==> src/rtl/im_loader_pkg.sv <==
// -----------------------------------------------------------------------------
// im_loader_pkg
// Shared constants for the instruction-memory loader and the instruction
// memory itself: address width, bytes per word and the loader FSM encoding.
// ST_CHECK is only reached when the loader is built with IM_LOADER_CHECKSUM_EN.
// -----------------------------------------------------------------------------
package im_loader_pkg;

  localparam int IM_ADDR_W  = 10;
  localparam int WORD_BYTES = 4;

  localparam logic [2:0] ST_IDLE  = 3'd0;
  localparam logic [2:0] ST_LOAD  = 3'd1;
  localparam logic [2:0] ST_WRITE = 3'd2;
  localparam logic [2:0] ST_DONE  = 3'd3;
  localparam logic [2:0] ST_CHECK = 3'd4;

endpackage

==> src/rtl/im_loader.sv <==
// -----------------------------------------------------------------------------
// im_loader
// Streams a boot image into instruction memory one byte at a time, packs the
// bytes big-endian into 32-bit words and issues one write per word while
// holding the CPU fetch path frozen.
//
// Optional feature (define IM_LOADER_CHECKSUM_EN): keeps a running XOR of the
// image bytes and accepts one trailing checksum byte; a mismatch raises err
// and keeps the CPU held.
//
// Ports
//   clk        : clock, rising edge
//   rst        : asynchronous reset, active low
//   start      : one-cycle request to begin a load (honoured in IDLE/DONE)
//   byte_valid : byte_data valid this cycle
//   byte_data  : image byte stream, big-endian within each word
//   byte_last  : final image byte (qualified by byte_valid)
//   byte_ready : loader accepts a byte this cycle
//   we         : instruction-memory write strobe (one cycle per word)
//   waddr      : word-aligned byte address of the write
//   wdata      : assembled instruction word
//   cpu_hold   : freezes the PC/fetch path while high
//   done       : load finished (level)
//   err        : load failed (level; constant 0 without the checksum)
// -----------------------------------------------------------------------------
module im_loader
  import im_loader_pkg::*;
#(
  parameter int WORDS = 256
) (
  input  logic                 clk,
  input  logic                 rst,
  input  logic                 start,
  input  logic                 byte_valid,
  input  logic [7:0]           byte_data,
  input  logic                 byte_last,
  output logic                 byte_ready,
  output logic                 we,
  output logic [IM_ADDR_W-1:0] waddr,
  output logic [31:0]          wdata,
  output logic                 cpu_hold,
  output logic                 done,
  output logic                 err
);

  // Wide enough to hold WORDS itself so the index never wraps.
  localparam int IDX_W = $clog2(WORDS + 1);

  logic [2:0]       state;
  logic [IDX_W-1:0] word_idx;
  logic [1:0]       byte_cnt;
  logic             last_seen;
  logic             accept;
  logic             load_end;

  // First byte of a word clears the rest, so a short final word is zero-filled.
  function automatic logic [31:0] put_byte(input logic [31:0] word,
                                           input logic [1:0]  idx,
                                           input logic [7:0]  b);
    logic [31:0] w;
    w = word;
    case (idx)
      2'd0:    w = {b, 24'h000000};
      2'd1:    w[23:16] = b;
      2'd2:    w[15:8]  = b;
      default: w[7:0]   = b;
    endcase
    return w;
  endfunction

`ifdef IM_LOADER_CHECKSUM_EN
  logic [7:0] csum;
  logic       err_q;

  assign byte_ready = (state == ST_LOAD) || (state == ST_CHECK);
  assign err        = err_q;
`else
  assign byte_ready = (state == ST_LOAD);
  assign err        = 1'b0;
`endif

  assign accept   = byte_valid && byte_ready;
  assign we       = (state == ST_WRITE);
  assign waddr    = IM_ADDR_W'(word_idx) << 2;
  assign load_end = last_seen || (word_idx == IDX_W'(WORDS - 1));

  always_ff @(posedge clk or negedge rst) begin
    if (!rst) begin
      state     <= ST_IDLE;
      word_idx  <= '0;
      byte_cnt  <= '0;
      last_seen <= 1'b0;
      wdata     <= '0;
      cpu_hold  <= 1'b0;
      done      <= 1'b0;
`ifdef IM_LOADER_CHECKSUM_EN
      csum      <= '0;
      err_q     <= 1'b0;
`endif
    end else begin
      case (state)
        ST_IDLE, ST_DONE: begin
          if (start) begin
            word_idx  <= '0;
            byte_cnt  <= '0;
            last_seen <= 1'b0;
            done      <= 1'b0;
            cpu_hold  <= 1'b1;
`ifdef IM_LOADER_CHECKSUM_EN
            csum      <= '0;
            err_q     <= 1'b0;
`endif
            state     <= ST_LOAD;
          end
        end

        ST_LOAD: begin
          if (accept) begin
            wdata <= put_byte(wdata, byte_cnt, byte_data);
`ifdef IM_LOADER_CHECKSUM_EN
            csum  <= csum ^ byte_data;
`endif
            if (byte_last || (byte_cnt == 2'(WORD_BYTES - 1))) begin
              byte_cnt  <= '0;
              last_seen <= byte_last;
              state     <= ST_WRITE;
            end else begin
              byte_cnt  <= byte_cnt + 2'd1;
            end
          end
        end

        // we is high for this single cycle; the index moves on afterwards.
        ST_WRITE: begin
          word_idx <= word_idx + 1'b1;
          if (load_end) begin
`ifdef IM_LOADER_CHECKSUM_EN
            state    <= ST_CHECK;
`else
            done     <= 1'b1;
            cpu_hold <= 1'b0;
            state    <= ST_DONE;
`endif
          end else begin
            state <= ST_LOAD;
          end
        end

`ifdef IM_LOADER_CHECKSUM_EN
        // A bad checksum leaves the CPU held so it never runs a corrupt image.
        ST_CHECK: begin
          if (accept) begin
            err_q    <= (byte_data != csum);
            cpu_hold <= (byte_data != csum);
            done     <= 1'b1;
            state    <= ST_DONE;
          end
        end
`endif

        default: state <= ST_IDLE;
      endcase
    end
  end

endmodule

==> config.mk <==
export PLATFORM = asap7
export DESIGN_NAME = im_loader
export DESIGN_NICKNAME = d
export VERILOG_FILES = /design/src/rtl/im_loader_pkg.sv /design/src/rtl/im_loader.sv
export SDC_FILE = /design/constraint.sdc
export NUM_CORES = 1
export LEC_CHECK = 0
export BUFFER_PORTS_ARGS = -buffer_cell BUFx2_ASAP7_75t_R
export CORE_MARGIN = 2
export CORE_UTILIZATION = 43
export CORNER = BC
export CTS_CLUSTER_DIAMETER = 40
export DETAILED_ROUTE_END_ITERATION = 8
export PLACE_DENSITY_LB_ADDON = 0.12
export SLEW_MARGIN = 0
export SYNTH_ARGS = -nofsm -noshare
export SYNTH_HDL_FRONTEND = slang
export SYNTH_SLANG_ARGS = --single-unit
==> constraint.sdc <==
# times in ps, capacitances in fF
create_clock -name clk -period 405 [get_ports clk]
set_input_delay 0 -clock clk [delete_from_list [all_inputs] [get_ports clk]]
set_output_delay 0 -clock clk [all_outputs]
set_load 5 [all_outputs]
=== After elaboration in Yosys (flattened, before gate mapping) ===
Index checks and enable logic that the tools add are counted.

* Register bits after elaboration: 49
* Input port bits: 13
* Output and inout port bits: 47
* Logic and storage cells: 67

* Add/sub/neg operators: 2
* Eq/ne operators: 11
* Multiplexer cells: 23
* Bitwise gates (word level): 1
* Reduce and logical (&&, ||, !) cells: 20

{| class="wikitable"
|+ Operators with widths
! cell !! number
|-
| $pmux W8 S2 || 3
|-
| $reduce_and A3 Y1 || 7
|-
| $pmux W9 S2 || 1
|-
| $add A9 B1 Y9 const B || 1
|-
| $eq A9 B8 Y1 const B || 1
|-
| $mux W3 || 3
|-
| $mux W9 || 1
|-
| $pmux W3 S3 || 1
|-
| $mux W2 || 4
|-
| $reduce_bool A2 Y1 || 4
|-
| $eq A3 B2 Y1 const B || 2
|-
| $mux W1 || 6
|-
| $ne A2 B1 Y1 const B || 3
|-
| $pmux W1 S2 || 3
|-
| $eq A2 B2 Y1 const B || 2
|-
| $pmux W2 S2 || 1
|-
| $reduce_and A4 Y1 || 1
|-
| $reduce_or A2 Y1 || 2
|-
| $eq A3 B1 Y1 const B || 1
|-
| $logic_not A3 Y1 || 1
|-
| $add A2 B1 Y2 const B || 1
|-
| $eq A2 B1 Y1 const B || 1
|-
| $logic_not A2 Y1 || 1
|-
| $logic_or A1 B1 Y1 || 2
|-
| 4 further kinds || 4
|}

=== Logic depth before layout (Yosys ltp) ===
Gate-level depths: netlist of the first run.

* Word-level depth: 5
* Mapped depth: 6

=== Worst setup path before layout of the first run ===
OpenSTA, ideal clock, no wires.

* Path type: flip-flop to flip-flop
* Start point: reg state[0]
* End point: reg wdata[11]
* Library setup time: 14.8 ps
* Arrival time: 165.5 ps
* Required time: 390.2 ps
* Path slack: 224.7 ps
* Stages on the path, launching flop included: 6
* Period minus slack after synthesis: 180.3 ps
* Cell sequence: DFFASRHQNx1 -> INVx1 -> AND4x2 -> BUFx3 -> AND3x1 -> AO21x1

* Word-level cells in the longest chain between the ends: 3

{| class="wikitable"
|+ Ends and longest elaborated chain
! item !! line !! source
|-
| start, declared || im_loader.sv:49 || <nowiki>logic [2:0] state;</nowiki>
|-
| start signal, assigned || im_loader.sv:89 || <nowiki>state <= ST_IDLE;</nowiki>
|-
| start signal, assigned || im_loader.sv:113 || <nowiki>state <= ST_LOAD;</nowiki>
|-
| start signal, assigned || im_loader.sv:126 || <nowiki>state <= ST_WRITE;</nowiki>
|-
| $eq A3 B1 Y1 * || im_loader.sv:78, im_loader.sv:101 ||
|-
| $logic_and A1 B1 Y1 || im_loader.sv:82 || <nowiki>assign accept = byte_valid && byte_ready;</nowiki>
|-
| $reduce_and A3 Y1 (no line) * || n/a ||
|-
| end signal, assigned || im_loader.sv:119 || <nowiki>wdata <= put_byte(wdata, byte_cnt, byte_data);</nowiki>
|-
| end, declared || im_loader.sv:40 || <nowiki>output logic [31:0] wdata,</nowiki>
|}

Mark *: on every way between the ends. The rest lies on a longest branch, timed or not.
A chain may end at the register's enable or synchronous reset.

=== Final worst setup path of the first run ===
* Start point: reg state[0]
* End point: reg wdata[7]

Same word-level chain as after synthesis.

==> impl_metrics.json, run 1 <==
{
  "final_util": 0.5746,
  "cts_buffer_depth": 2,
  "criticalPathCategory": "register to register",
  "grt_max_degree": 33,
  "placed_cells": 391,
  "nets": 383,
  "tns_ps": 0,
  "syn_area_per_cell_um2": 0.1396,
  "period_share": 0.6069,
  "crit_path_start_kind": "register",
  "routed-via-count": 2644,
  "start_util": 0.4442,
  "cts.sinks": 48,
  "grt.total_usage": 0.05677,
  "n_antenna_cell": 0,
  "areaGrowthSynthToFinish_pct": 29.35,
  "path_clk_slew_ps": 31,
  "htree_levels": 2,
  "period_needed_ps": 245.8,
  "ant_nets": 0,
  "synthCells": 242,
  "fin_worst_skew_ps": 3.420,
  "layout_commonest_cell": "BUFx2",
  "place.gp.congestion": 0.5272,
  "clockRootBuffer": "BUFx2",
  "hold_violations": 0,
  "synth-seq-area-share": 0.5386,
  "dr.pass1.iters": 4,
  "power_frac_clock": 0.121,
  "p_int_w": 0.0003955,
  "ioPinCount": 60,
  "layout_setup_ws_ps": 159.2,
  "crit_fanout": 22,
  "reg2regPathDepth": 5,
  "globalRouteOverflowTotal": 0,
  "r2r_slack_ps": 159,
  "ys_warn_count": 1,
  "min_path_type": "primary input to async pin",
  "drt-initial-drc-count": 100,
  "cp-end-kind": "register",
  "power_leakage_nw": 19.76,
  "drive_gt1_frac": 0.3073,
  "drc_errors": 0,
  "irDropWorstVdd_v": 0.003696,
  "final_cell_mix": "98 x BUFx2, 52 x INVx1, 48 x DFFASRHQNx1, 48 x TIEHIx1, 32 x AO21x1",
  "setup_viol": 0,
  "die-area_um2": 165.5,
  "p_per_area_mw_per_mm2": 16970,
  "drv_cap": 0,
  "num_rows": 32,
  "worst_pin_slew_ps": 122.1,
  "grt_pass1_wl_um": 1216,
  "swShare": 0.4664,
  "via_per_inst": 6.078,
  "routedWlPerCell_um": 1.763,
  "slew_viol_final": 0,
  "numPortBuffers": 56,
  "fmax_ghz": 4.068,
  "clk_latency_ps": 41,
  "coreArea_um2": 76.05,
  "tritoncts": "done",
  "r2r_start": "state[0]$_DFFE_PN0P_",
  "r2r_end": "wdata[7]$_DFFE_PN0P_",
  "arrival_ps": 286,
  "fp.dieW_um": 12.86,
  "dp_slack_ps": 171.2,
  "syn_area_um2": 33.78,
  "cp_data_required_time_ps": 445,
  "rsz0062_at_grt": "no",
  "slew_headroom": 0.6184,
  "layout.cells.non_filler": 435,
  "synth_cell_type_count": 29,
  "dieHeight_um": 12.86,
  "finalWirelength_um": 767,
  "status": "finished clean",
  "p_sw_w": 0.0003458,
  "p_seq_frac": 0.357,
  "cts_setup_buffers": 0,
  "combPwrFrac": 0.522,
  "ys_ff_latch": 48,
  "grt_pass1_vias": 2455,
  "cts_buffers": 5,
  "hpwl_um": 565.8,
  "n_fill_cell": 459
}
critical path: stages (launching register included):
cell and delay (ps):
DFFASRHQNx1 62, INVx1 28, AND3x1 68, AOI22x1 38, AO32x1 33, BUFx2 14
worst max-delay path by stage:
stage                                 start                    end  slack, ps  cells after the start
detailed placement  byte_cnt[1]$_DFFE_PN0P_  wdata[28]$_DFFE_PN0P_        171                      4
global placement    byte_cnt[1]$_DFFE_PN0P_  wdata[28]$_DFFE_PN0P_        177                      4
CTS                    state[0]$_DFFE_PN0P_   wdata[0]$_DFFE_PN0P_        161                      5
floorplan              state[0]$_DFFE_PN0P_  wdata[11]$_DFFE_PN0P_        225                      5
finish                 state[0]$_DFFE_PN0P_   wdata[7]$_DFFE_PN0P_        159                      5
global route           state[0]$_DFFE_PN0P_   wdata[7]$_DFFE_PN0P_        150                      5
logic make-up (layout without fill, tap and decap cells):
group,count (synthesis),after routing,synth area share
XOR/XNOR,1,1,0.004748
AND/OR/NAND/NOR,59,59,0.1631
flip-flops,48,48,0.5386
adder cells (fa/ha/maj),1,1,0.003884
other,2,51,0.002590
buffers and inverters,73,153,0.1135
AO/OA/AOI/OAI,58,58,0.1735
area by class of cell:
class | instances | area (µm²) | area share
timing repair buffer | 92 | 6.707 | 0.1535
clock inverter | 1 | 0.08748 | 0.002002
multi-input combinational | 119 | 11.66 | 0.2669
clock buffer | 7 | 0.6124 | 0.01401
sequential | 48 | 18.20 | 0.4164
tap | 64 | 1.866 | 0.04271
tie | 51 | 2.231 | 0.05105
inverter | 53 | 2.333 | 0.05339
what timing repair did:
action                    CTS  global route
hold endpoints to repair   91             2
hold buffers               34             2
gates resized for setup     0             0
power groups by stage:
stage	logic (W)	clock network (W)	registers [W]
floorplan	0.000318	0	0.000252
global route	0.000406	0.0000962	0.000269
detailed placement	0.000380	0	0.000269
CTS	0.000390	0.0000915	0.000264
finish	0.000387	0.0000898	0.000264
global placement	0.000380	0	0.000268
per-stage QoR:
step	power, W	cell area (µm²)	hold WS, ps
2_1_floorplan	0.0005705	35.93	-16.90
3_3_place_gp	0.0006478	40.37	21.98
3_5_place_dp	0.0006495	40.37	22.35
4_1_cts	0.0007454	43.55	0.8733
5_1_grt	0.0007705	43.70	4.170
6_report	0.0007413	43.70	5.170
flip-flops by register name, indices dropped and copies added (netlist names):
name,count
wdata,32
word_idx,9
byte_cnt,2
state,2
cpu_hold,1
done,1
last_seen,1
synth_stat cells:
cell type	instances	area share
TIELOx1	1	0.0013
AND4x1	11	0.033
NOR2x1	5	0.013
OR2x2	1	0.0026
DFFASRHQNx1	48	0.54
INVx2	1	0.0017
AOI22x1	2	0.0086
OA211x2	2	0.0069
XNOR2x2	1	0.0047
OR4x1	2	0.0060
AO21x1	32	0.083
OA21x2	1	0.0030
AND2x2	4	0.010
OAI21x1	7	0.024
OR3x1	7	0.018
AOI21x1	2	0.0069
INVx1	52	0.067
AO32x1	11	0.038
NOR3x1	1	0.0047
BUFx3	3	0.0078
OR5x1	1	0.0035
BUFx2	17	0.037
AO21x2	1	0.0030
AND3x1	19	0.049
OR4x2	1	0.0035
AND4x2	1	0.0035
NAND2x1	6	0.016
MAJx2	1	0.0039
TIEHIx1	1	0.0013
layer usage:
layer / track usage / wire [µm]
M3: 0.1097 / 353
M5: 0.01921 / 42
M7: 0 / 0
M2: 0.1224 / 280
M4: 0.02692 / 91
M6: 0 / 0
Power figures use the tool's default switching activity.
==> run 2: changes to the inputs <==
Clock period 405 ps to 240 ps, I/O delays scaled along.
==> run 2 against run 1 <==
Combinational power up 79%. Clock-buffer cell count is 1 lower. Setup slack got worse by 130 ps. Sequential share of layout area shrank 0.28 points. Flip-flop and latch count stayed put. Sequential power rose by 61%. Routed wire length grew 3.9%. Clock skew rose by 2.6 ps. Critical path depth is 1 lower. Hold slack lost 4.2 ps. Core utilization rose by 0.38 points. Clock power rose by 76%. Largest power group unchanged.
==> impl_metrics.json, run 2 (same netlist as run 1, synthesis figures left out) <==
{
  "largest_reg_flops": 32,
  "crit_slowest_cell": "DFFASRHQNx1",
  "path_clk_slew_ps": 33,
  "path_cells": "INVx1, NAND2x1, INVx2, BUFx2",
  "htree_levels": 2,
  "worst_pin_slew_ps": 104.7,
  "period_needed_ps": 210.5,
  "grt_pass1_wl_um": 1240,
  "drv_cap": 0,
  "period_share": 0.8773,
  "tritoncts": "done",
  "fmax_ghz": 4.750,
  "grt.total_usage": 0.05849,
  "cp-end-kind": "output pin",
  "coreArea_um2": 76.05,
  "num_rows": 32,
  "irDropWorstVdd_v": 0.005674,
  "fp.dieW_um": 12.86,
  "slew_headroom": 0.6727,
  "cts.sinks": 48,
  "routed-via-count": 2687,
  "rsz0062_at_grt": "no",
  "cts_setup_buffers": 0,
  "wl_m4_um": 89,
  "regMostFlops": "wdata",
  "grt_pass1_vias": 2421,
  "wl_m3_um": 366,
  "layout_setup_ws_ps": 29.46,
  "cts_buffer_depth": 2,
  "slew_viol_final": 0,
  "fin_worst_skew_ps": 5.995,
  "hold_violations": 0,
  "start_util": 0.4442,
  "ctsResizeCount": 0,
  "numPortBuffers": 56,
  "status": "finished clean",
  "dieHeight_um": 12.86,
  "ioPinCount": 60,
  "final_cell_mix": "96 x BUFx2, 52 x INVx1, 48 x DFFASRHQNx1, 48 x TIEHIx1, 32 x AO21x1",
  "n_antenna_cell": 0,
  "cp_data_required_time_ps": 240,
  "crit_fanout": 8,
  "nets": 386,
  "min_path_type": "primary input to register",
  "criticalPathCategory": "register to output pin",
  "layout_commonest_cell": "BUFx2",
  "finalWirelength_um": 797,
  "dp_slack_ps": 45.47,
  "crit_path_start_kind": "register",
  "drt-initial-drc-count": 53,
  "ant_nets": 0,
  "p_per_area_mw_per_mm2": 28980,
  "power_leakage_nw": 20.10,
  "clk_latency_ps": 44,
  "wl_m2_um": 301,
  "dr.pass1.iters": 2,
  "globalRouteOverflowTotal": 0,
  "via_per_inst": 6.135,
  "tns_ps": 0,
  "routedWlPerCell_um": 1.820,
  "drive_gt1_frac": 0.3128,
  "max_stage_delay_ps": 67,
  "grt_max_degree": 33,
  "cts_buffers": 5,
  "hpwl_um": 570.6,
  "setup_viol": 0,
  "clockRootBuffer": "BUFx2",
  "die-area_um2": 165.5,
  "arrival_ps": 211,
  "drc_errors": 0,
  "hold_buffers": 35,
  "areaGrowthSynthToFinish_pct": 30.21,
  "largestRegisters": "wdata: 32 flops, word_idx: 9 flops",
  "place.gp.congestion": 0.5307,
  "p_total_w": 0.001275,
  "holdWs_ps": 0.9218
}
-- run 2: power by group --
part	switching, W	internal [W]	leakage, nW
Clock	0.000104	0.0000537	0.500
Combinational	0.000441	0.000251	14.6
Sequential	0.0000519	0.000373	5.03
-- run 2: routing by layer --
| metal | part of all wire | global-route usage | up-vias |
|---|---|---|---|
| M4 | 0.11 | 0.02284 | 49 |
| M1 | - | - | 1006 |
| M2 | 0.38 | 0.1334 | 1455 |
| M7 | 0 | 0 | - |
| M3 | 0.46 | 0.1123 | 177 |
| M6 | 0 | 0 | 0 |
| M5 | 0.050 | 0.01749 | 0 |
-- run 2: metrics by stage --
| step | cell area (µm²) | util | instances |
|---|---|---|---|
| after floorplan | 35.93 | - | 291 |
| after global placement | 40.72 | 0.5355 | 395 |
| after detailed placement | 40.72 | 0.5355 | 395 |
| after CTS | 43.99 | 0.5784 | 438 |
| after global routing | 43.99 | 0.5784 | 438 |
| final | 43.99 | 0.5784 | 438 |
-- run 2: worst max-delay path: cells and delay by family (launching register included) --
kind	cells	cell delay, ps
flops	1	67
buf+inv	3	59
simple gates	1	40
-- run 2: worst paths after layout --
path / startpoint / endpoint / slack (ps) / cells past startpoint
worst max-delay path: state[1]$_DFFE_PN0P_ / we / 29 / 4
worst min-delay path: start / word_idx[4]$_DFFE_PN0P_ / 0.9 / 5
worst max register to register: state[1]$_DFFE_PN0P_ / wdata[7]$_DFFE_PN0P_ / 36 / 4
worst min register to register: done$_DFFE_PN0P_ / done$_DFFE_PN0P_ / 39 / 1
max in group asynchronous: rst / wdata[22]$_DFFE_PN0P_ / 198 / 5
min in group asynchronous: rst / wdata[3]$_DFFE_PN0P_ / 3 / 5
-- run 2: final cells by class --
class / instances / area (µm²)
tie: 51 / 2.231
tap: 64 / 1.866
clock buffer: 6 / 0.5395
fill: 443 / 32.06
sequential: 48 / 18.20
timing repair buffer: 95 / 6.984
multi-input combinational: 119 / 11.66
clock inverter: 2 / 0.1750
inverter: 53 / 2.333
==> run 3: changes to the inputs <==
Settings changed: ABC_CLOCK_PERIOD_IN_PS set to 240, PLACE_DENSITY set to 0.76, PLACE_DENSITY_LB_ADDON 0.12 to unset, SKIP_CTS_REPAIR_TIMING set to 1.
==> run 3 against run 2 <==
The run now ends with negative hold slack unresolved. Register-to-register slack hardly changed. Die area stayed put. Sequential power is 1% lower. Combinational power is 1% higher. Core utilization is 0.077 points higher. Cell area is 0.13% higher. First-iteration DRC count is 38% lower. Non-clock buffer count stayed put. Largest cell class unchanged. Highest routed layer unchanged.
==> impl_metrics.json, run 3 (same netlist as run 1, synthesis figures left out) <==
{
  "hpwl_um": 579,
  "path_clk_slew_ps": 32,
  "htree_levels": 2,
  "placed_cell_area_um2": 40.90,
  "n_fill_cell": 416,
  "multi_input_area_um2": 11.66,
  "wl_m3_um": 382,
  "n_antenna_cell": 0,
  "cp_data_required_time_ps": 281,
  "criticalPathCategory": "register to register",
  "power_leakage_nw": 20.26,
  "regMostFlops": "wdata",
  "status": "finished with violations",
  "design_area_um2": 44.05,
  "dieHeight_um": 12.86,
  "nets": 386,
  "grt.total_usage": 0.05389,
  "dr.pass1.iters": 3,
  "cts.sinks": 48,
  "largestRegisters": "wdata: 32 flops, word_idx: 9 flops",
  "drive_gt1_frac": 0.3128,
  "coreArea_um2": 76.05,
  "fmax_ghz": 4.918,
  "drv_cap": 0,
  "irDropWorstVdd_v": 0.006962,
  "tns_ps": 0,
  "drc_errors": 0,
  "wl_m2_um": 280,
  "globalRouteOverflowTotal": 0,
  "worst_pin_slew_ps": 173.9,
  "cp-end-kind": "register",
  "slew_headroom": 0.4565,
  "p_per_area_mw_per_mm2": 29100,
  "min_path_type": "primary input to async pin",
  "path_cells": "INVx1, AND3x1, AOI22x1, AO32x1, BUFx2",
  "layout_commonest_cell": "BUFx2",
  "die-area_um2": 165.5,
  "rsz0062_at_grt": "no",
  "routed-via-count": 2649,
  "via_per_inst": 6.048,
  "clk_latency_ps": 41,
  "holdWs_ps": -4.203,
  "num_rows": 32,
  "hold_violations": 2,
  "clockRootBuffer": "BUFx2",
  "place.gp.congestion": 0.5519,
  "drt-initial-drc-count": 33,
  "largest_reg_flops": 32,
  "arrival_ps": 244,
  "crit_family": "compound AO/OA/AOI/OAI gates",
  "grt_pass1_vias": 2341,
  "slew_viol_final": 0,
  "crit_fanout": 15,
  "wl_m4_um": 85,
  "period_needed_ps": 203.3,
  "max_stage_delay_ps": 55,
  "final_util": 0.5792,
  "final_cell_mix": "95 x BUFx2, 52 x INVx1, 48 x DFFASRHQNx1, 48 x TIEHIx1, 32 x AO21x1",
  "regArea_um2": 18.20,
  "areaGrowthSynthToFinish_pct": 30.38,
  "crit_path_start_kind": "register",
  "numPortBuffers": 56,
  "period_share": 0.8472,
  "tritoncts": "done",
  "start_util": 0.4442,
  "setup_viol": 0,
  "fp.dieW_um": 12.86,
  "ant_nets": 0,
  "cts_buffers": 5,
  "ioPinCount": 60,
  "routedWlPerCell_um": 1.760,
  "violations": "negative hold slack",
  "finalWirelength_um": 771,
  "cts_buffer_depth": 2,
  "fin_worst_skew_ps": 3.452,
  "grt_max_degree": 49,
  "crit_slowest_cell": "AND3x1",
  "critPathBufInv": 2,
  "grt_pass1_wl_um": 1150
}
## run 3: changes by cell type in the layout (fill, tap and decap cells not counted)
cell and change:
BUFx2 -1, INVx5 -1, BUFx12 +1, BUFx8 -1, BUFx3 +2
## run 3: report_power, final
group | leakage, nW | internal [W] | switching [W]
Clock | 0.538 | 0.0000644 | 0.0000956
Combinational | 14.7 | 0.000258 | 0.000444
Sequential | 5.03 | 0.000373 | 0.0000465
## run 3: stage by stage
step | setup WS (ps) | cells | power (W)
after floorplan | 59.72 | 291 | 0.0009626
final | 36.68 | 438 | 0.001282
after global placement | 49.27 | 397 | 0.001115
after global routing | 31.23 | 438 | 0.001329
after CTS | 41.98 | 405 | 0.001275
after detailed placement | 46.48 | 397 | 0.001121
## run 3: final timing paths
| kind | to | cells after the start | slack (ps) | startpoint |
|---|---|---|---|---|
| max | wdata[5]$_DFFE_PN0P_ | 5 | 37 | state[0]$_DFFE_PN0P_ |
| min | wdata[15]$_DFFE_PN0P_ | 3 | -4 | rst |
| max reg2reg | wdata[5]$_DFFE_PN0P_ | 5 | 37 | state[0]$_DFFE_PN0P_ |
| min reg2reg | done$_DFFE_PN0P_ | 1 | 38 | done$_DFFE_PN0P_ |
| max in group asynchronous | wdata[2]$_DFFE_PN0P_ | 4 | 182 | rst |
| min in group clk | byte_cnt[0]$_DFFE_PN0P_ | 5 | 3 | byte_last |
## run 3: final cells by class
cell class / count / area share
Multi-Input combinational cell: 119 / 0.2648
Clock buffer: 7 / 0.01523
Timing Repair Buffer: 95 / 0.1592
Inverter: 53 / 0.05296
Sequential cell: 48 / 0.4131
Clock inverter: 1 / 0.001655
Tie cell: 51 / 0.05065
Tap cell: 64 / 0.04237
## run 3: routing by layer
layer  vias up  global-route usage  share of wire
M7           -                   0              0
M1        1006                   -              -
M3         165              0.1110           0.50
M4          31             0.02452           0.11
M5           0             0.01330          0.030
M6           0                   0              0
M2        1447              0.1132           0.36
## run 3: worst register-to-register path: cells and delay by family, from the launching register on
family	cells	stage delay [ps]
flip-flops	1	47
AND/OR/NAND/NOR	1	55
AO/OA/AOI/OAI	2	67
buffers and inverters	2	34
